The PDK used here is IHP SG13G2 with a modified .lib file: the timing, capacitance and power values were changed, while the .lef, .gds and wire RC files are unchanged. All results below are for the modified .lib, and differ from what the original PDK gives.

**config.mk**
```make
export PLATFORM = ihp-sg13g2
export DESIGN_NAME = ram_responder
export DESIGN_NICKNAME = d
export VERILOG_FILES = /design/src/rtl/ram_responder.sv
export SDC_FILE = /design/constraint.sdc
export NUM_CORES = 1
export LEC_CHECK = 0
export BUFFER_PORTS_ARGS = -buffer_cell sg13g2_buf_4
export CAP_MARGIN = 20
export CORE_MARGIN = 18
export CORE_UTILIZATION = 40
export DETAILED_ROUTE_END_ITERATION = 7
export LIB_FILES = /design/modified/sg13g2_stdcell_typ_1p20V_25C.lib
export SLEW_MARGIN = 25
export SYNTH_ARGS = -nofsm -noshare
export SYNTH_HDL_FRONTEND = slang
export SYNTH_SLANG_ARGS = --single-unit
```
**constraint.sdc**
```tcl
create_clock -name clk -period 2.4 [get_ports clk]
set_input_delay 0 -clock clk [delete_from_list [all_inputs] [get_ports clk]]
set_output_delay 0 -clock clk [all_outputs]
set_load 0.02 [all_outputs]
```
**src/rtl/ram_responder.sv**
```systemverilog
// ram_responder: target end of the CPU data-memory interface.
// Services ram_read / ram_write requests from a 2^ADDR_W x DATA_W storage array.
// It inserts WAIT_CYCLES wait states, then one access cycle, and then a
// 4-phase ready response.
//
// Ports:
//   clk           rising-edge system clock
//   reset         asynchronous active-low reset
//   ram_read      read request (level, held until ram_ready)
//   ram_write     write request (level, held until ram_ready)
//   ram_addr      request word address
//   ram_data_out  write data from the CPU
//   ram_data_in   read data to the CPU
//   ram_ready     response valid / request complete
//   ram_error     illegal request (read and write both high)
//   busy          high while in WAIT or ACCESS
//   resp_state    current FSM state (debug)
module ram_responder #(
  parameter int unsigned ADDR_W      = 6,
  parameter int unsigned DATA_W      = 16,
  parameter int unsigned WAIT_CYCLES = 2
) (
  input  logic              clk,
  input  logic              reset,
  input  logic              ram_read,
  input  logic              ram_write,
  input  logic [ADDR_W-1:0] ram_addr,
  input  logic [DATA_W-1:0] ram_data_out,
  output logic [DATA_W-1:0] ram_data_in,
  output logic              ram_ready,
  output logic              ram_error,
  output logic              busy,
  output logic [1:0]        resp_state
);

  typedef enum logic [1:0] {
    StIdle   = 2'b00,
    StWait   = 2'b01,
    StAccess = 2'b10,
    StResp   = 2'b11
  } state_e;

  localparam logic [3:0] WaitInit = 4'(WAIT_CYCLES);

  state_e state_q, state_d;

  logic [3:0]        cnt_q;
  logic [ADDR_W-1:0] addr_q;
  logic [DATA_W-1:0] wdata_q;
  logic              we_q;
  logic              err_q;
  logic [DATA_W-1:0] rdata_q;

  // Storage is deliberately left out of reset.
  logic [DATA_W-1:0] mem_q [2**ADDR_W];

  logic legal_req;
  logic illegal_req;
  logic any_req;

  assign legal_req   = ram_read ^ ram_write;
  assign illegal_req = ram_read & ram_write;
  assign any_req     = ram_read | ram_write;

  // State register.
  always_ff @(posedge clk or negedge reset) begin
    if (!reset) begin
      state_q <= StIdle;
    end else begin
      state_q <= state_d;
    end
  end

  // Next-state logic.
  always_comb begin
    state_d = state_q;
    case (state_q)
      StIdle: begin
        if (illegal_req) begin
          state_d = StResp;
        end else if (legal_req) begin
          state_d = (WAIT_CYCLES == 0) ? StAccess : StWait;
        end
      end
      // Counter was loaded with WAIT_CYCLES, so WAIT spans exactly that many cycles.
      StWait:   if (cnt_q == 4'd1) state_d = StAccess;
      StAccess: state_d = StResp;
      StResp:   if (!any_req) state_d = StIdle;
      default:  state_d = StIdle;
    endcase
  end

  // Outputs.
  always_comb begin
    ram_ready   = (state_q == StResp);
    ram_error   = (state_q == StResp) && err_q;
    busy        = (state_q == StWait) || (state_q == StAccess);
    resp_state  = state_q;
    ram_data_in = rdata_q;
  end

  // Request latch, wait counter, error flag and read-data register.
  always_ff @(posedge clk or negedge reset) begin
    if (!reset) begin
      cnt_q   <= '0;
      addr_q  <= '0;
      wdata_q <= '0;
      we_q    <= 1'b0;
      err_q   <= 1'b0;
      rdata_q <= '0;
    end else begin
      case (state_q)
        StIdle: begin
          if (legal_req) begin
            addr_q  <= ram_addr;
            wdata_q <= ram_data_out;
            we_q    <= ram_write;
            err_q   <= 1'b0;
            cnt_q   <= WaitInit;
          end else if (illegal_req) begin
            err_q <= 1'b1;
          end
        end
        StWait:   cnt_q <= cnt_q - 4'd1;
        StAccess: if (!we_q) rdata_q <= mem_q[addr_q];
        StResp:   if (!any_req) err_q <= 1'b0;
        default:  ;
      endcase
    end
  end

  // A reset during WAIT/ACCESS forces state_q to IDLE, so an aborted write never lands.
  always_ff @(posedge clk) begin
    if (state_q == StAccess && we_q) begin
      mem_q[addr_q] <= wdata_q;
    end
  end

endmodule

```
**ihp-sg13g2_excerpts/config.mk**
```make
# Excerpt of ihp-sg13g2/config.mk
# A value set with ?= is a default, which the design's own settings replace.
export DONT_USE_CELLS += \
sg13g2_lgcp_1 \
sg13g2_sighold \
sg13g2_slgcp_1 \
sg13g2_dfrbp_2
export IO_PLACER_V ?= Metal2
export IO_PLACER_H ?= Metal3
export CORE_MARGIN ?= 17.5
export PLACE_DENSITY ?= 0.65
export MIN_ROUTING_LAYER    ?= Metal2
export MAX_ROUTING_LAYER    ?= Metal5
```
**ihp-sg13g2_excerpts/tech.lef**
```lef
# Excerpt of ihp-sg13g2/lef/sg13g2_tech.lef
LAYER Metal1
  TYPE ROUTING ;
  DIRECTION HORIZONTAL ;
  PITCH 0.42 ;
  WIDTH 0.16 ;
END Metal1
LAYER Metal2
  TYPE ROUTING ;
  DIRECTION VERTICAL ;
  PITCH 0.48 ;
  WIDTH 0.20 ;
END Metal2
LAYER Metal3
  TYPE ROUTING ;
  DIRECTION HORIZONTAL ;
  PITCH 0.42 ;
  WIDTH 0.20 ;
END Metal3
LAYER Metal4
  TYPE ROUTING ;
  DIRECTION VERTICAL ;
  PITCH 0.48 ;
  WIDTH 0.20 ;
END Metal4
LAYER Metal5
  TYPE ROUTING ;
  DIRECTION HORIZONTAL ;
  PITCH 0.42 ;
  WIDTH 0.20 ;
END Metal5
# Excerpt of ihp-sg13g2/lef/sg13g2_stdcell.lef
SITE CoreSite
  CLASS CORE ;
  SIZE 0.48 BY 3.78 ;
END CoreSite
```
**ihp-sg13g2_excerpts/setRC.tcl**
```tcl
# Excerpt of ihp-sg13g2/setRC.tcl
# Resistance in kohm and capacitance in pF, per um of wire. Final timing uses extracted values instead.
set_layer_rc -layer Metal2 -resistance 2.53519E-03 -capacitance 1.69121E-04
set_layer_rc -layer Metal3 -resistance 1.54329E-03 -capacitance 1.82832E-04
set_layer_rc -layer Metal4 -resistance 6.31424E-04 -capacitance 1.66454E-04
set_layer_rc -layer Metal5 -resistance 6.84051E-04 -capacitance 8.57431E-05
set_wire_rc -signal -resistance 2.07259E-03 -capacitance 1.73072E-04
set_wire_rc -clock -resistance 2.48603E-03 -capacitance 1.44812E-04
```
**ihp-sg13g2_excerpts/modified/cells.lib**
```liberty
/* Modified .lib (not the original IHP SG13G2 values) */
/* Excerpt of the modified library that the flow read. It holds, for a selection of cell families,
   the type with the most total area after synthesis (run 1). Some cells of the worst setup path
   after synthesis (run 1) are included. Delay tables are given for some arcs of that path, cut to
   the rows and columns near its slews and loads. Where several tables fit an arc's edges, the
   slowest sets its delay; tables that set no delay on this path are left out. The other tables are
   samples, cut to their first index points. Other cells, attributes and tables are omitted. */
/* /design/modified/sg13g2_stdcell_typ_1p20V_25C.lib (modified) */
library (sg13g2_stdcell_typ_1p20V_25C) {
  delay_model : table_lookup;
  capacitive_load_unit (1,pf);
  leakage_power_unit : "1pW";
  time_unit : "1ns";
  voltage_unit : "1V";
  nom_voltage : 1.2;
  power_lut_template (POWER_7x7ds1) {
    variable_1 : input_transition_time;
    variable_2 : total_output_net_capacitance;
  }
  lu_table_template (TIMING_DELAY_7x7ds1) {
    variable_1 : input_net_transition;
    variable_2 : total_output_net_capacitance;
  }
  power_lut_template (passive_POWER_7x1ds1) {
    variable_1 : input_transition_time;
  }
  cell (sg13g2_a22oi_1) {
    area : 10.8486;
    cell_leakage_power : 312.446;
    pin (Y) {
      direction : "output";
      function : "!((A1*A2)+(B1*B2))";
      max_capacitance : 0.3;
      timing () {
        related_pin : "A1";
        timing_sense : negative_unate;
        timing_type : combinational;
        cell_rise (TIMING_DELAY_7x7ds1) {
          index_1 ("0.0186, 0.0966, 0.174");
          index_2 ("0.001, 0.0234");
          values ( \
            "0.0562383, 0.192972", \
            "0.0853091, 0.22761", \
            "0.102597, 0.256442" \
          );
        }
      }
    }
    pin (A1) {
      direction : "input";
      capacitance : 0.00325879;
      rise_capacitance : 0.0032346;
      fall_capacitance : 0.00328298;
    }
    pin (A2) {
      direction : "input";
      capacitance : 0.00325047;
      rise_capacitance : 0.00330441;
      fall_capacitance : 0.00319655;
    }
    pin (B1) {
      direction : "input";
      capacitance : 0.00318976;
      rise_capacitance : 0.0033338;
      fall_capacitance : 0.00304573;
    }
    pin (B2) {
      direction : "input";
      capacitance : 0.00316616;
      rise_capacitance : 0.00323273;
      fall_capacitance : 0.0030996;
    }
  }
  cell (sg13g2_and2_1) {
    area : 9.072;
    cell_leakage_power : 209.167;
    pin (X) {
      direction : "output";
      function : "(A*B)";
      max_capacitance : 0.3;
    }
    pin (A) {
      direction : "input";
      capacitance : 0.00211032;
      rise_capacitance : 0.00211183;
      fall_capacitance : 0.00210881;
    }
    pin (B) {
      direction : "input";
      capacitance : 0.00210498;
      rise_capacitance : 0.00214928;
      fall_capacitance : 0.00206067;
    }
  }
  cell (sg13g2_and2_2) {
    area : 10.8864;
    pin (X) {
      direction : "output";
      function : "(A*B)";
      max_capacitance : 0.6;
      timing () {
        related_pin : "B";
        timing_sense : positive_unate;
        timing_type : combinational;
        cell_rise (TIMING_DELAY_7x7ds1) {
          index_1 ("0.0186, 0.0966");
          index_2 ("0.001, 0.0468, 0.078");
          values ( \
            "0.151168, 0.287382, 0.36443", \
            "0.209975, 0.347424, 0.424567" \
          );
        }
      }
    }
    pin (A) {
      direction : "input";
      capacitance : 0.00210707;
      rise_capacitance : 0.00211039;
      fall_capacitance : 0.00210374;
    }
    pin (B) {
      direction : "input";
      capacitance : 0.00211917;
      rise_capacitance : 0.00216747;
      fall_capacitance : 0.00207087;
    }
  }
  cell (sg13g2_buf_8) {
    area : 23.5872;
    cell_leakage_power : 1787.14;
    pin (X) {
      direction : "output";
      function : "A";
      max_capacitance : 2.4;
      timing () {
        related_pin : "A";
        timing_sense : positive_unate;
        timing_type : combinational;
        cell_fall (TIMING_DELAY_7x7ds1) {
          index_1 ("0.0186, 0.0966");
          index_2 ("0.001, 0.1872, 0.312");
          values ( \
            "0.0769098, 0.156872, 0.200448", \
            "0.122242, 0.20368, 0.247329" \
          );
        }
      }
      internal_power () {
        related_pin : "A";
        rise_power (POWER_7x7ds1) {
          index_1 ("0.0186, 0.0966, 0.174");
          index_2 ("0.001, 0.1872");
          values ( \
            "0.024727, 0.027555", \
            "0.0242399, 0.0261968", \
            "0.0245443, 0.0257872" \
          );
        }
      }
    }
    pin (A) {
      direction : "input";
      capacitance : 0.0077092;
      rise_capacitance : 0.00783797;
      fall_capacitance : 0.00758045;
    }
  }
  cell (sg13g2_dfrbpq_1) {
    area : 48.9888;
    cell_leakage_power : 1271.18;
    pin (Q) {
      direction : "output";
      function : "IQ";
      max_capacitance : 0.3;
      timing () {
        related_pin : "CLK";
        timing_sense : non_unate;
        timing_type : rising_edge;
        cell_rise (TIMING_DELAY_7x7ds1) {
          index_1 ("0.0186, 0.0966, 0.174");
          index_2 ("0.001, 0.0234, 0.039");
          values ( \
            "0.214147, 0.303532, 0.362875", \
            "0.26562, 0.355792, 0.415294", \
            "0.300786, 0.390793, 0.450279" \
          );
        }
      }
    }
    pin (CLK) {
      direction : "input";
      capacitance : 0.00213265;
      rise_capacitance : 0.0022864;
      fall_capacitance : 0.00195328;
      internal_power () {
        rise_power (passive_POWER_7x1ds1) {
          index_1 ("0.0186, 0.0966, 0.174");
          values ( \
            "0.0123724, 0.0119398, 0.0119693" \
          );
        }
      }
    }
    pin (D) {
      direction : "input";
      capacitance : 0.00109311;
      rise_capacitance : 0.00108534;
      fall_capacitance : 0.00110088;
    }
    pin (RESET_B) {
      direction : "input";
      capacitance : 0.00391673;
      rise_capacitance : 0.00392437;
      fall_capacitance : 0.00391035;
    }
    ff (IQ,IQN) {
      clear : "RESET_B'";
      clocked_on : "CLK";
      next_state : "D";
    }
  }
  cell (sg13g2_inv_1) {
    area : 5.4432;
    cell_leakage_power : 114.666;
    pin (Y) {
      direction : "output";
      function : "!(A)";
      max_capacitance : 0.3;
      timing () {
        related_pin : "A";
        timing_sense : negative_unate;
        timing_type : combinational;
        cell_rise (TIMING_DELAY_7x7ds1) {
          index_1 ("0.0186, 0.0966");
          index_2 ("0.001, 0.0234");
          values ( \
            "0.0326979, 0.134986", \
            "0.0633351, 0.202533" \
          );
        }
      }
    }
    pin (A) {
      direction : "input";
      capacitance : 0.00272408;
      rise_capacitance : 0.00277324;
      fall_capacitance : 0.00267492;
    }
  }
  cell (sg13g2_mux2_1) {
    area : 18.144;
    cell_leakage_power : 465.581;
    pin (X) {
      direction : "output";
      function : "(!S*A0)+(S*A1)";
      max_capacitance : 0.3;
      timing () {
        related_pin : "S";
        timing_sense : negative_unate;
        timing_type : combinational;
        when : "(A0 * !A1)";
        cell_fall (TIMING_DELAY_7x7ds1) {
          index_1 ("0.0186, 0.0966, 0.174");
          index_2 ("0.001, 0.0234, 0.039");
          values ( \
            "0.180189, 0.266089, 0.313054", \
            "0.22359, 0.309396, 0.35652", \
            "0.251246, 0.336899, 0.384216" \
          );
        }
      }
      internal_power () {
        related_pin : "S";
        rise_power (POWER_7x7ds1) {
          index_1 ("0.0186, 0.0966");
          index_2 ("0.001, 0.0234");
          values ( \
            "0.0100752, 0.0104977", \
            "0.00997383, 0.0103749" \
          );
        }
      }
    }
    pin (A0) {
      direction : "input";
      capacitance : 0.00222444;
      rise_capacitance : 0.00225841;
      fall_capacitance : 0.00219046;
    }
    pin (A1) {
      direction : "input";
      capacitance : 0.00230769;
      rise_capacitance : 0.00234152;
      fall_capacitance : 0.00227386;
    }
    pin (S) {
      direction : "input";
      capacitance : 0.00404025;
      rise_capacitance : 0.00407727;
      fall_capacitance : 0.00400322;
    }
  }
  cell (sg13g2_nand2_1) {
    area : 7.2576;
    cell_leakage_power : 147.055;
    pin (Y) {
      direction : "output";
      function : "!(A*B)";
      max_capacitance : 0.3;
    }
    pin (A) {
      direction : "input";
      capacitance : 0.00199129;
      rise_capacitance : 0.00202007;
      fall_capacitance : 0.00196251;
    }
    pin (B) {
      direction : "input";
      capacitance : 0.0020549;
      rise_capacitance : 0.00213626;
      fall_capacitance : 0.00197354;
    }
  }
  cell (sg13g2_nand2_2) {
    area : 10.8864;
    pin (Y) {
      direction : "output";
      function : "!(A*B)";
      max_capacitance : 0.6;
      timing () {
        related_pin : "A";
        timing_sense : negative_unate;
        timing_type : combinational;
        cell_fall (TIMING_DELAY_7x7ds1) {
          index_1 ("0.0186, 0.0966");
          index_2 ("0.001, 0.0468, 0.078");
          values ( \
            "0.0388626, 0.179882, 0.272979", \
            "0.0681299, 0.237839, 0.332067" \
          );
        }
      }
    }
    pin (A) {
      direction : "input";
      capacitance : 0.00385822;
      rise_capacitance : 0.00392211;
      fall_capacitance : 0.00379433;
    }
    pin (B) {
      direction : "input";
      capacitance : 0.00394206;
      rise_capacitance : 0.00410709;
      fall_capacitance : 0.00377703;
    }
  }
  cell (sg13g2_nor2_2) {
    area : 10.8864;
    cell_leakage_power : 291.915;
    pin (Y) {
      direction : "output";
      function : "!(A+B)";
      max_capacitance : 0.3;
    }
    pin (A) {
      direction : "input";
      capacitance : 0.00568725;
      rise_capacitance : 0.00564245;
      fall_capacitance : 0.00573206;
    }
    pin (B) {
      direction : "input";
      capacitance : 0.00549223;
      rise_capacitance : 0.0056361;
      fall_capacitance : 0.00534836;
    }
  }
  cell (sg13g2_nor4_2) {
    area : 21.7728;
    pin (Y) {
      direction : "output";
      function : "!(A+B+C+D)";
      max_capacitance : 0.6;
      timing () {
        related_pin : "D";
        timing_sense : negative_unate;
        timing_type : combinational;
        cell_rise (TIMING_DELAY_7x7ds1) {
          index_1 ("0.0186, 0.0966");
          index_2 ("0.001, 0.0468, 0.078");
          values ( \
            "0.0747191, 0.407897, 0.62955", \
            "0.103845, 0.438637, 0.661147" \
          );
        }
      }
    }
    pin (A) {
      direction : "input";
      capacitance : 0.0056437;
      rise_capacitance : 0.0055785;
      fall_capacitance : 0.00570889;
    }
    pin (B) {
      direction : "input";
      capacitance : 0.00560282;
      rise_capacitance : 0.00558581;
      fall_capacitance : 0.00561981;
    }
    pin (C) {
      direction : "input";
      capacitance : 0.00555862;
      rise_capacitance : 0.00558615;
      fall_capacitance : 0.00553109;
    }
    pin (D) {
      direction : "input";
      capacitance : 0.00542329;
      rise_capacitance : 0.00560431;
      fall_capacitance : 0.00524227;
    }
  }
  cell (sg13g2_o21ai_1) {
    area : 9.072;
    cell_leakage_power : 233.018;
    pin (Y) {
      direction : "output";
      function : "!((A1+A2)*B1)";
      max_capacitance : 0.3;
      timing () {
        related_pin : "A1";
        timing_sense : negative_unate;
        timing_type : combinational;
        cell_rise (TIMING_DELAY_7x7ds1) {
          index_1 ("0.0186, 0.0966");
          index_2 ("0.001, 0.0234");
          values ( \
            "0.0802098, 0.268352", \
            "0.114418, 0.307238" \
          );
        }
      }
    }
    pin (A1) {
      direction : "input";
      capacitance : 0.00313554;
      rise_capacitance : 0.00322169;
      fall_capacitance : 0.0030494;
    }
    pin (A2) {
      direction : "input";
      capacitance : 0.00310676;
      rise_capacitance : 0.00328061;
      fall_capacitance : 0.0029329;
    }
    pin (B1) {
      direction : "input";
      capacitance : 0.00298496;
      rise_capacitance : 0.00306865;
      fall_capacitance : 0.00290127;
    }
  }
  cell (sg13g2_or2_1) {
    area : 9.072;
    cell_leakage_power : 258.514;
    pin (X) {
      direction : "output";
      function : "(A+B)";
      max_capacitance : 0.3;
      timing () {
        related_pin : "A";
        timing_sense : positive_unate;
        timing_type : combinational;
        cell_rise (TIMING_DELAY_7x7ds1) {
          index_1 ("0.0186, 0.0966, 0.174");
          index_2 ("0.001, 0.0234");
          values ( \
            "0.0687674, 0.149256", \
            "0.114107, 0.195234", \
            "0.143346, 0.225534" \
          );
        }
      }
    }
    pin (A) {
      direction : "input";
      capacitance : 0.00229594;
      rise_capacitance : 0.00228715;
      fall_capacitance : 0.00230472;
    }
    pin (B) {
      direction : "input";
      capacitance : 0.00213632;
      rise_capacitance : 0.00218453;
      fall_capacitance : 0.0020881;
    }
  }
  cell (sg13g2_tiehi) {
    area : 7.2576;
    cell_leakage_power : 87.6798;
    pin (L_HI) {
      direction : "output";
      function : "1";
    }
  }
  cell (sg13g2_xor2_1) {
    area : 14.5152;
    cell_leakage_power : 439.864;
    pin (X) {
      direction : "output";
      function : "(A^B)";
      max_capacitance : 0.3;
      timing () {
        related_pin : "A";
        timing_sense : non_unate;
        timing_type : combinational;
        cell_rise (TIMING_DELAY_7x7ds1) {
          index_1 ("0.0186, 0.0966, 0.174");
          index_2 ("0.001, 0.0234, 0.039");
          values ( \
            "0.0622498, 0.202107, 0.297895", \
            "0.09258, 0.237193, 0.333293", \
            "0.111141, 0.266728, 0.363632" \
          );
        }
      }
    }
    pin (A) {
      direction : "input";
      capacitance : 0.00540055;
      rise_capacitance : 0.00546483;
      fall_capacitance : 0.00533627;
    }
    pin (B) {
      direction : "input";
      capacitance : 0.00482747;
      rise_capacitance : 0.00490376;
      fall_capacitance : 0.00475118;
    }
  }
}
```
(results with the modified .lib)
# == Yosys cells after proc, flatten, opt, wreduce, memory -nomap -nowiden ==
# Memories as Yosys holds them, arrays and structs flattened. A register that Yosys moved wholly into a read port is not among the register bits.
# Index checks and enable logic that the tools add are counted.
# word_totals
register_bits,30
ram_bits,1024
inputBits,26
output_inout_bits,21
elab_cells,45
mem_count,1
# mem_list
name,words,width,read_ports,rd_clocked_by_memory_dff,write_ports,line_no,text
mem_q,64,16,1,1,1,55,logic [DATA_W-1:0] mem_q [2**ADDR_W];
# classes
add_sub_neg,1
n_eq_ne,8
muxes,13
bitwise_logic,4
n_reduce_logical,12
# op_table
op,count
2-to-1 mux 2 bit,4
one-hot mux 2 bit (4 select lines),1
one-hot mux 4 bit (2 select lines),1
"!= test 2 bit, second input constant",3
AND reduction 2 bit,3
AND reduction 3 bit,2
2-to-1 mux 1 bit,5
"== test 2 bit, second input constant",2
"== test 4 x 1 -> 1 bit, second input constant",1
2-to-1 mux 4 bit,1
nonzero test 2 bit,2
"subtractor 4 x 1 -> 4 bit, second input constant",1
"!= test 3 bit, second input constant",1
"== test 2 x 1 -> 1 bit, second input constant",1
logical AND 1 bit,2
logical NOT 2 bit,1
one-hot mux 1 bit (2 select lines),1
AND 1 bit,1
logical NOT 1 bit,1
logical OR 1 bit,1
NOT 1 bit,1
bitwise OR 1 bit,1
bitwise XOR 1 bit,1

# == Logic depth before layout (Yosys ltp) ==
# Gate-level depths: netlist (run 1).
# depth
word_depth,4
mapped_depth,12
mapped_depth_nobuf,6

# == Least setup slack after synthesis (run 1) ==
# OpenSTA, ideal clock, no wires.
# synth_path
path_kind,flip-flop to flip-flop
startpoint,"register state_q[1], in the netlist resp_state[1]"
endpoint,memory mem_q[48][10]
setup_ps,172
t_arrival_ps,1684
t_required_ps,2228
path_slack_ps,544
path_stages_with_launch,11
path_buffers,5
period_less_slack_ps,1856
path_cell_list,dfrbpq_1 > buf_16 > nor2b_2 > and2_2 > buf_8 > nand2_2 > buf_8 > nor4_2 > buf_8 > buf_16 > mux2_1
# synth_between
elab_chain_len,4
# synth_rtl
element,line_no,text
start: declaration,45,"state_e state_q, state_d;"
start signal: assignment,68,state_q <= StIdle;
start signal: assignment,70,state_q <= state_d;
== test 2 bit,134,if (state_q == StAccess && we_q) begin
logical AND 1 bit,134,
2-to-1 mux 1 bit,134,
2-to-1 mux 1 bit (not written as such),135,mem_q[addr_q] <= wdata_q;
end: declaration,55,
# No other way between the ends.

# == Cells and area after synthesis (run 1), for the excerpt's cell types ==
# synth_cells_by_type
cell,count,total_area_um2
dfrbpq_1,1070,52418.0
mux2_1,1187,21536.9
buf_8,160,3774.0
a22oi_1,179,1941.9
o21ai_1,92,834.6
nor2_2,59,642.3
nand2_1,59,428.2
and2_1,37,335.7
inv_1,29,157.9
nand2_2,12,130.6
nor4_2,6,130.6
or2_1,10,90.7
xor2_1,2,29.0
and2_2,1,10.9
tiehi,1,7.3
types not in the excerpt (24),768,12341.5
all cells,3672,94810.1

# == Slew, load and delay along the worst setup path after synthesis (run 1) ==
# OpenSTA, ideal clock, no wires.
# synth_path_start
path_kind,flip-flop to flip-flop
launch_clk_at_ns,0.0000
# synth_arcs
cell,arc,edge_in_out,input_transition_ns,fanout,output_load_pF,arc_delay_ns,out_arrival_ns
dfrbpq_1,CLK to Q,rise to rise,0.0000,2,0.0356,0.3375,0.3375
buf_16,A to X,rise to rise,0.2082,9,0.0267,0.1601,0.4976
nor2b_2,B_N to Y,rise to rise,0.0364,3,0.0066,0.1245,0.6220
and2_2,B to X,rise to rise,0.0565,1,0.0078,0.2002,0.8222
buf_8,A to X,rise to rise,0.0625,7,0.0373,0.1116,0.9338
nand2_2,A to Y,rise to fall,0.0412,1,0.0076,0.0688,1.0026
buf_8,A to X,fall to fall,0.0553,6,0.0317,0.1116,1.1142
nor4_2,D to Y,fall to rise,0.0348,1,0.0078,0.1306,1.2448
buf_8,A to X,rise to rise,0.1557,7,0.0401,0.1566,1.4013
buf_16,A to X,rise to rise,0.0478,10,0.0408,0.0951,1.4964
mux2_1,S to X,rise to fall,0.0310,1,0.0011,0.1875,1.6839
# synth_path_end
t_arrival_ns,1.6839
t_required_ns,2.2282
path_slack_ns,0.5444

(results with the modified .lib)
==> results of run 1 <==
-- report_power, final --
part | internal [W] | total, W | switching, W
Combinational | 0.00543 | 0.0127 | 0.00728
Sequential | 0.0290 | 0.0298 | 0.000819
Clock | 0.00766 | 0.0128 | 0.00510
Total | 0.0421 | 0.0553 | 0.0132
-- stage by stage --
| step | std cells | util [%] | power, W |
|---|---|---|---|
| 6_report | 5301 | 48.29 | 0.05530 |
| 5_1_grt | 5301 | 48.29 | 0.05687 |
| 4_1_cts | 5274 | 48.09 | 0.05510 |
| 3_5_place_dp | 5053 | 44.07 | 0.04230 |
| 3_3_place_gp | 5051 | 44.07 | 0.04220 |
| 2_1_floorplan | 4695 | - | 0.03741 |
-- logic make-up after synthesis --
| logic type | after synthesis | synth area share (%) |
|---|---|---|
| AOI/OAI and AO/OA | 439 | 5.083 |
| buffers and inverters | 487 | 8.692 |
| other | 1 | 0.007655 |
| and+or+nand+nor | 379 | 3.883 |
| muxes | 1294 | 27.02 |
| xor gates and xnor gates | 2 | 0.03062 |
| DFF | 1070 | 55.29 |
-- flip-flops by register name, indices dropped and copies added (netlist names) --
name / cells
resp_state: 2
addr_q: 6
err_q: 1
wdata_q: 16
we_q: 1
cnt_q: 4
mem_q: 1024
ram_data_in: 16
-- worst paths after layout --
kind | startpoint | cells past startpoint | end | slack [ps]
max | addr_q[0] | 10 | ram_data_in[11] | 30
min | ram_data_out[5] | 3 | wdata_q[5] | 210
max reg2reg | addr_q[0] | 10 | ram_data_in[11] | 30
min reg2reg | mem_q[37][0] | 1 | mem_q[37][0] | 430
max in group asynchronous | reset | 4 | wdata_q[11] | 1380
min in group asynchronous | reset | 2 | ram_data_in[10] | 300
-- cell type report --
| class | instances | area share, % |
|---|---|---|
| clock buffers | 189 | 7.546 |
| tie cells | 1024 | 6.542 |
| repair buffers | 872 | 9.471 |
| clock inverters | 1 | 0.006389 |
| flip-flops and latches | 1070 | 46.15 |
| multi-input cells | 2114 | 30.13 |
| inverters | 31 | 0.1549 |
-- layer usage --
metal | routed length, um | up-vias | global-route usage [%]
Metal5 | 997 | - | 0.1370
Metal4 | 7899 | 40 | 0.4538
Metal3 | 103300 | 817 | 17.51
Metal2 | 105700 | 15691 | 22.62
Metal1 | - | 16550 | -
-- synthesized netlist by cell type (2+ instances only) --
| library cell | count | area share, % |
|---|---|---|
| mux4_1 | 107 | 4.3 |
| nor4_2 | 6 | 0.14 |
| or2_1 | 10 | 0.096 |
| o21ai_1 | 92 | 0.88 |
| nand2_2 | 12 | 0.14 |
| buf_4 | 72 | 1.1 |
| a21o_1 | 26 | 0.35 |
| dfrbpq_1 | 1070 | 55 |
| buf_8 | 160 | 4.0 |
| and3_1 | 9 | 0.12 |
| nor4_1 | 6 | 0.069 |
| buf_1 | 151 | 1.2 |
| nand3_1 | 36 | 0.34 |
| nor3_2 | 4 | 0.069 |
| and2_1 | 37 | 0.35 |
| mux2_1 | 1187 | 23 |
| nor2_1 | 37 | 0.28 |
| nand2b_1 | 39 | 0.37 |
| nand2_1 | 59 | 0.45 |
| inv_1 | 29 | 0.17 |
| xor2_1 | 2 | 0.031 |
| nor2b_1 | 19 | 0.18 |
| buf_2 | 32 | 0.31 |
| nor2_2 | 59 | 0.68 |
| a21oi_1 | 64 | 0.61 |
| buf_16 | 41 | 2.0 |
| a221oi_1 | 78 | 1.2 |
| nand4_1 | 6 | 0.069 |
| and4_1 | 11 | 0.17 |
| nor3_1 | 10 | 0.096 |
| a22oi_1 | 179 | 2.0 |
| nand3b_1 | 15 | 0.20 |
-- repair_timing --
item / in CTS / in global routing
setup buffers: 6 / 28
setup endpoints to repair: 22 / 227
hold buffers: 26 / 0
endpoints found under the hold margin: 43 / 0
pin swaps: 23 / 32
gates resized for setup: 58 / 40
-- tightest hold or removal path: stages --
cell and delay (ps):
dlygate4sd3_1 440, buf_4 90, mux2_1 130
-- layout by cell type, fill, tap and decap left out, drive strengths merged --
| cell type | synthesis | routed |
|---|---|---|
| nand4 | 6 | 6 |
| dlygate4sd3 | 0 | 26 |
| nand3 | 36 | 36 |
| mux4 | 107 | 107 |
| nand3b | 15 | 15 |
| a21oi | 64 | 64 |
| a22oi | 179 | 179 |
| nor2 | 96 | 96 |
| mux2 | 1187 | 1187 |
| dfrbpq | 1070 | 1070 |
| inv | 31 | 32 |
| a221oi | 78 | 78 |
| a21o | 26 | 26 |
| nand2b | 39 | 39 |
| nor3 | 14 | 14 |
| or4 | 1 | 1 |
| nor2b | 20 | 20 |
| and2 | 38 | 38 |
| buf | 456 | 1035 |
| o21ai | 92 | 92 |
| and3 | 9 | 9 |
| nand2 | 71 | 71 |
| or2 | 10 | 10 |
| nor4 | 12 | 12 |
| and4 | 11 | 11 |
| or3 | 1 | 1 |
| tiehi | 1 | 1024 |
| xor2 | 2 | 2 |
==> flow_metrics.env, run 1 <==
export IMPL_criticalPathCategory="flip-flop to flip-flop"
export IMPL_drtAntennaViolNets=0
export IMPL_worstPathArrival_ps=2680
export IMPL_dp_hpwl_um=167300
export IMPL_fin_ws_ps=29.04
export IMPL_syn_inst=3672
export IMPL_drv_fanout=1
export IMPL_start_kind="flip-flop"
export IMPL_max_slew_margin_pct=76.53
export IMPL_grt_first_pass_wirelength_um=305800
export IMPL_viasPerCell=6.244
export IMPL_first_pass_iters=5
export IMPL_grt_max_degree=17
export IMPL_timing_hold_ws_ps=208.5
export IMPL_grt_usage_pct=10.07
export IMPL_clockBufferDepth=4
export IMPL_violations="max-fanout violations"
export IMPL_critPathBufInv=5
export IMPL_area_delta_synth_final_pct=19.81
export IMPL_cts_tree="done"
export IMPL_maxSlewViolCount=0
export IMPL_fmax_mhz=421.8
export IMPL_place_area_sq_um=103700
export IMPL_max_cap_violations=0
export IMPL_die_x_um=522.9
export IMPL_hold_viol_final=0
export IMPL_path_delay_family="compound AO/OA/AOI/OAI gates"
export IMPL_postLayoutCellArea_sq_um=113600
export IMPL_fill_cells=12665
export IMPL_cp_data_required_time_ps=2710
export IMPL_status="finished with violations"
export IMPL_crit_fanout=5
export IMPL_initial_utilization_pct=40.30
export IMPL_cts_reportedPaths_clkPinSlew_ps=30
export IMPL_wl_um=217900
export IMPL_fin_crit_ps=2371
export IMPL_drt_iter0_markers=1943
export IMPL_register_area_sq_um=52420
export IMPL_cts_buffers=183
export IMPL_synth_seq_cells=1070
export IMPL_setup_viol=0
export IMPL_ys_seq_area_share_pct=55.29
export IMPL_yosysUniqueCellTypes=39
export IMPL_row_count=128
export IMPL_p_leak_nw=13990
export IMPL_crit_top_cell="buf_16"
export IMPL_rsz0062_at_grt="true"
export IMPL_timing_final_crit_share_pct=98.79
export IMPL_cts_root_buf="buf_16"
export IMPL_critPathMaxStageDelay_ps=320
export IMPL_cp_cell_sequence="buf_8 > buf_16 > buf_16 > buf_16 > mux4_1 > a221oi_1 > o21ai_1 > buf_2 > a221oi_1 > a22oi_1"
export IMPL_core_sq_um=235300
export IMPL_clk_latency_ps=500
export IMPL_io_buffers=46
export IMPL_synthFlopType="dfrbpq_1"
export IMPL_io_pins=47
export IMPL_wl_per_cell_um=41.11
export IMPL_diodes=0
export IMPL_hold_class="input pin to flip-flop"
export IMPL_grt_overflow_total=0
export IMPL_yosysWarnings=1
export IMPL_crit_slowest_cell="a221oi_1"
export IMPL_taps=0
export IMPL_drc=0
export IMPL_syn_mean_instance_area_sq_um=25.82
export IMPL_tightestPinTransition_ps=588.5
export IMPL_end_kind="flip-flop"
export IMPL_grt_pass1_vias=35134
export IMPL_p_per_area_nw_per_um2=486.8
export IMPL_dp_slack_ps=-550.5
export IMPL_cts_htree_levels=5
export IMPL_multi_input_area_sq_um=34230
export IMPL_routed_via_count=33098
export IMPL_dieHeight_um=522.9
export IMPL_die_area_sq_um=273400
export IMPL_syn_cell_area_sq_um=94820
export IMPL_peakVddDrop_mv=12.39
export IMPL_drive_gt1_share_pct=13.58
export IMPL_fin_setup_tns_ps=0
export IMPL_fin_skew_ps=14.39
export IMPL_antenna_found_initial=1
export IMPL_place_congestion=0.5297
export IMPL_fin_nets=5322
export IMPL_numClockSinks=1070
Power figures use the tool's default switching activity.
==> run 2: changes to the inputs <==
- CORE_ASPECT_RATIO: unset -> 2
(results with the modified .lib)
==> flow_metrics.env, run 2 (synthesis gave the netlist of run 1 again) <==
export IMPL_wl_um=234000
export IMPL_numClockSinks=1070
export IMPL_cts_reportedPaths_clkPinSlew_ps=30
export IMPL_viasPerCell=6.560
export IMPL_reg2reg_depth=11
export IMPL_critPathMaxStageDelay_ps=550
export IMPL_grt_usage_pct=10.77
export IMPL_start_kind="flip-flop"
export IMPL_timing_hold_ws_ps=208.6
export IMPL_r2r_slack_ps=-90
export IMPL_crit_slowest_cell="and4_1"
export IMPL_path_delay_family="compound AO/OA/AOI/OAI gates"
export IMPL_row_count=181
export IMPL_io_pins=47
export IMPL_cp_cell_sequence="buf_8 > buf_16 > and2_1 > buf_8 > buf_8 > buf_8 > a221oi_1 > a21oi_2 > o21ai_1 > and4_1 > a22oi_1"
export IMPL_drive_gt1_share_pct=14.51
export IMPL_violations="max-fanout violations, negative setup slack"
export IMPL_fill_cells=12631
export IMPL_largest_reg_flops=1024
export IMPL_taps=0
export IMPL_place_congestion=0.5728
export IMPL_p_leak_nw=13930
export IMPL_criticalPathCategory="flip-flop to flip-flop"
export IMPL_tightestPinTransition_ps=816.2
export IMPL_first_pass_iters=5
export IMPL_timing_final_crit_share_pct=103.7
export IMPL_clockBufferDepth=4
export IMPL_dp_hpwl_um=182300
export IMPL_dp_slack_ps=-142.7
export IMPL_drv_fanout=2
export IMPL_dp_cells=5076
export IMPL_layout_commonest_cell="mux2_1"
export IMPL_crit_fanout=8
export IMPL_critPathBufInv=5
export IMPL_initial_utilization_pct=40.32
export IMPL_maxSlewViolCount=0
export IMPL_cp_data_required_time_ps=2730
export IMPL_worstPathArrival_ps=2820
export IMPL_p_per_area_nw_per_um2=486.4
export IMPL_routed_via_count=35078
export IMPL_status="finished with violations"
export IMPL_hold_path_depth=3
export IMPL_fin_nets=5361
export IMPL_peakVddDrop_mv=11.49
export IMPL_drtAntennaViolNets=0
export IMPL_fmax_mhz=401.8
export IMPL_end_kind="flip-flop"
export IMPL_hold_class="input pin to flip-flop"
export IMPL_crit_top_cell="buf_8"
export IMPL_die_x_um=380.3
export IMPL_max_cap_violations=0
export IMPL_fin_ws_ps=-88.51
export IMPL_cts_root_buf="buf_16"
export IMPL_top_register="mem_q"
export IMPL_clk_latency_ps=520
export IMPL_min_to="wdata_q[6]"
export IMPL_hold_viol_final=0
export IMPL_wl_per_cell_um=43.76
export IMPL_layout_common_cells="mux2_1 (1182), dfrbpq_1 (1064), tiehi (1024), buf_1 (416), buf_16 (212)"
export IMPL_rr_startpoint="addr_q[2]"
export IMPL_grt_pass1_vias=35391
export IMPL_setup_viol=1
export IMPL_min_delay_start="ram_data_out[6]"
export IMPL_cts_htree_levels=5
export IMPL_die_area_sq_um=275500
export IMPL_max_slew_margin_pct=67.45
export IMPL_cts_buffers=183
export IMPL_grt_max_degree=17
export IMPL_stdcell_count=5347
export IMPL_grt_first_pass_wirelength_um=322600
export IMPL_io_buffers=46
export IMPL_core_sq_um=235100
export IMPL_cts_tree="done"
export IMPL_fin_setup_tns_ps=-88.51
export IMPL_rsz0062_at_grt="true"
export IMPL_fin_skew_ps=27.59
export IMPL_drt_iter0_markers=2803
export IMPL_fin_util_pct=48.82
export IMPL_drc=0
export IMPL_r2r_end="ram_data_in[15]"
export IMPL_grt_overflow_total=0
export IMPL_fin_crit_ps=2489
export IMPL_area_delta_synth_final_pct=21.07
export IMPL_dieHeight_um=724.5
export IMPL_antenna_found_initial=3
[run 2: worst max-delay path by stage]
stage | startpoint | endpoint | slack (ps) | cells past startpoint
4_1_cts | addr_q[0] | ram_data_in[15] | -40 | 11
6_report | addr_q[2] | ram_data_in[15] | -90 | 11
3_3_place_gp | addr_q[0] | ram_data_in[15] | -150 | 10
5_1_grt | addr_q[0] | ram_data_in[15] | -110 | 11
2_1_floorplan | resp_state[1] | mem_q[48][10] | 540 | 10
3_5_place_dp | addr_q[0] | ram_data_in[15] | -140 | 10
[run 2: timing repair]
action / 4_1_cts / 5_1_grt
resized for setup: 32 / 89
endpoints found under the hold margin: 44 / 0
endpoints found under the setup margin: 62 / 146
setup buffers: 10 / 39
pin swaps: 12 / 51
cloned: 0 / 0
hold buffers: 26 / 0
[run 2: metal layers]
| layer | wire (um) | track usage, % | vias up | part of all wire (%) |
|---|---|---|---|---|
| Metal1 | - | - | 16662 | - |
| Metal2 | 129400 | 28.61 | 17018 | 55 |
| Metal3 | 87360 | 14.52 | 1372 | 37 |
| Metal4 | 17050 | 1.309 | 26 | 7.3 |
| Metal5 | 157 | 0 | - | 0.067 |
[run 2: power by group]
group,switching [W],internal [W],total (W)
logic,0.00757,0.00561,0.0132
registers,0.000851,0.0290,0.0299
clock network,0.00512,0.00766,0.0128
[run 2: stage by stage]
stage          instance area, sq um  total power (W)
2_1_floorplan                102200          0.03741
3_3_place_gp                 104500          0.04265
3_5_place_dp                 104500          0.04273
4_1_cts                      113700          0.05539
5_1_grt                      114800          0.05736
6_report                     114800          0.05583
[run 2: worst register-to-register path: stages (launching register included)]
cell      delay, ps
dfrbpq_2        260
buf_8           120
buf_16          110
and2_1          160
buf_8           130
buf_8           120
buf_8           110
a221oi_1        200
a21oi_2          70
o21ai_1         390
and4_1          550
a22oi_1          80
[run 2: cell type report]
class / instances / area, sq um / share of cell area (%)
multi-input combinational: 2114 / 34250 / 29.83
antenna: 7 / 38.10 / 0.03319
tie: 1024 / 7432 / 6.474
inverter: 31 / 181.4 / 0.1581
timing repair buffer: 911 / 11890 / 10.36
clock buffer: 189 / 8573 / 7.468
clock inverter: 1 / 7.258 / 0.006322
sequential: 1070 / 52430 / 45.67
==> run 3: changes to the inputs <==
- CELL_PAD_IN_SITES_DETAIL_PLACEMENT: unset -> 1
- CELL_PAD_IN_SITES_GLOBAL_PLACEMENT: unset -> 1
- PLACE_DENSITY_LB_ADDON: unset -> 0.1
(results with the modified .lib)
==> flow_metrics.env, run 3 (synthesis gave the netlist of run 1 again) <==
export IMPL_status="finished with violations"
export IMPL_violations="max-fanout violations, negative setup slack"
export IMPL_io_pins=47
export IMPL_layout_commonest_cell="mux2_1"
export IMPL_comb_power_share_pct=24.5
export IMPL_fin_skew_ps=28.66
export IMPL_numClockSinks=1070
export IMPL_hold_viol_final=0
export IMPL_drc=0
export IMPL_timing_final_crit_share_pct=103.5
export IMPL_p_seq_share_pct=52.7
export IMPL_cp_data_required_time_ps=2730
export IMPL_wl_per_cell_um=46.77
export IMPL_hold_class="input pin to flip-flop"
export IMPL_grt_pass1_vias=36429
export IMPL_clockBufferDepth=4
export IMPL_wl_um=251800
export IMPL_fin_nets=5405
export IMPL_p_int_w=0.04253
export IMPL_criticalPathCategory="flip-flop to flip-flop"
export IMPL_fin_ws_ps=-84.26
export IMPL_routed_wl_metal4_um=7684
export IMPL_fin_util_pct=49.46
export IMPL_grt_usage_pct=11.68
export IMPL_drive_gt1_share_pct=15.34
export IMPL_cts_reportedPaths_clkPinSlew_ps=30
export IMPL_diodes=0
export IMPL_die_x_um=380.3
export IMPL_largest_reg_flops=1024
export IMPL_finalPower_w=0.05664
export IMPL_max_cap_violations=0
export IMPL_grt_overflow_total=0
export IMPL_setup_viol=3
export IMPL_drtAntennaViolNets=0
export IMPL_fmax_mhz=402.5
export IMPL_grt_max_degree=17
export IMPL_max_slew_margin_pct=68.70
export IMPL_p_leak_nw=13280
export IMPL_rsz0062_at_grt="true"
export IMPL_grt_first_pass_wirelength_um=344700
export IMPL_drv_fanout=1
export IMPL_cts_htree_levels=5
export IMPL_tightestPinTransition_ps=784.8
export IMPL_layout_common_cells="mux2_1 (1183), dfrbpq_1 (1067), tiehi (1024), buf_1 (413), buf_8 (259)"
export IMPL_viasPerCell=6.344
export IMPL_die_area_sq_um=275500
export IMPL_drt_metal2_wl_um=145400
export IMPL_clk_latency_ps=530
export IMPL_worstPathArrival_ps=2810
export IMPL_crit_fanout=8
export IMPL_p_per_area_nw_per_um2=487.0
export IMPL_initial_utilization_pct=40.32
export IMPL_io_buffers=46
export IMPL_p_sw_w=0.01409
export IMPL_end_kind="flip-flop"
export IMPL_swShare_pct=24.87
export IMPL_peakVddDrop_mv=8.867
export IMPL_cts_tree="done"
export IMPL_pwr_share_clk_pct=22.8
export IMPL_routed_via_count=34154
export IMPL_place_congestion=0.4918
export IMPL_drt_iter0_markers=2107
export IMPL_fin_crit_ps=2484
export IMPL_taps=0
export IMPL_top_register="mem_q"
export IMPL_maxSlewViolCount=0
export IMPL_core_sq_um=235100
export IMPL_start_kind="flip-flop"
export IMPL_row_count=181
export IMPL_dieHeight_um=724.5
export IMPL_first_pass_iters=5
export IMPL_area_delta_synth_final_pct=22.66
export IMPL_dp_hpwl_um=196900
export IMPL_antenna_found_initial=5
export IMPL_postLayoutCellArea_sq_um=116300
export IMPL_cts_buffers=183
export IMPL_timing_hold_ws_ps=197.0
export IMPL_routed_wl_metal3_um=98540
export IMPL_cts_root_buf="buf_16"
export IMPL_place_area_sq_um=105800
[run 3: changes by cell type in the layout (fill, tap and decap cells not counted), moves of 3 or more]
cell and change:
antennanp -7, buf_2 -21, buf_4 +7, nor2b_2 +4
buf_8 +52, nor2b_1 -4, buf_16 +9, dfrbpq_1 +3
dfrbpq_2 -3, buf_1 -3
[run 3: final timing paths]
kind / startpoint / end / slack (ps) / cells after the start
worst max-delay path: addr_q[2] / ram_data_in[14] / -80 / 10
worst min-delay path: ram_data_out[9] / wdata_q[9] / 200 / 3
worst max register to register: addr_q[2] / ram_data_in[14] / -80 / 10
worst min register to register: mem_q[15][1] / mem_q[15][1] / 430 / 1
max in group asynchronous: reset / ram_data_in[4] / 1300 / 4
min in group asynchronous: reset / wdata_q[9] / 530 / 3
[run 3: timing repair]
action / 4_1_cts / 5_1_grt
endpoints found under the setup margin: 50 / 185
gates resized for setup: 67 / 95
hold buffers: 26 / 0
pin swaps: 22 / 63
hold endpoints to repair: 46 / 0
setup buffers: 14 / 41
[run 3: critical path, stage by stage (launching register included)]
cell	delay, ps
dfrbpq_2	270
buf_8	130
buf_1	110
nor2_2	70
buf_8	130
buf_4	140
a22oi_1	90
nand4_1	310
a221oi_1	490
and4_1	450
a22oi_1	70
[run 3: layout make-up]
cell class | count | area [sq um]
Timing Repair Buffer | 955 | 13420
Sequential cell | 1070 | 52420
Multi-Input combinational cell | 2114 | 34260
Inverter | 31 | 185.1
Clock inverter | 1 | 7.258
Tie cell | 1024 | 7432
Fill cell | 14001 | 118800
Clock buffer | 189 | 8573
[run 3: through the flow]
stage / setup TNS [ps] / worst slack [ps] / instances
4_1_cts: -117.8 / -56.95 / 5345
3_3_place_gp: -1739 / -288.9 / 5118
2_1_floorplan: 0 / 544.4 / 4695
6_report: -155.9 / -84.26 / 5384
5_1_grt: -584.0 / -172.2 / 5384
3_5_place_dp: -2827 / -303.5 / 5118
[run 3: per-layer routing]
layer | global-route usage, % | part of all wire, % | up-vias
Metal1 | - | - | 16764
Metal2 | 30.84 | 58 | 16728
Metal3 | 16.70 | 39 | 639
Metal4 | 0.4626 | 3.1 | 23
Metal5 | 0 | 0.083 | -
[run 3: power by group through the flow]
stage | Clock (W) | Combinational [W] | Sequential [W]
2_1_floorplan | 0 | 0.00786 | 0.0295
3_3_place_gp | 0 | 0.0132 | 0.0301
3_5_place_dp | 0 | 0.0132 | 0.0302
4_1_cts | 0.0130 | 0.0136 | 0.0299
5_1_grt | 0.0137 | 0.0149 | 0.0300
6_report | 0.0129 | 0.0139 | 0.0299
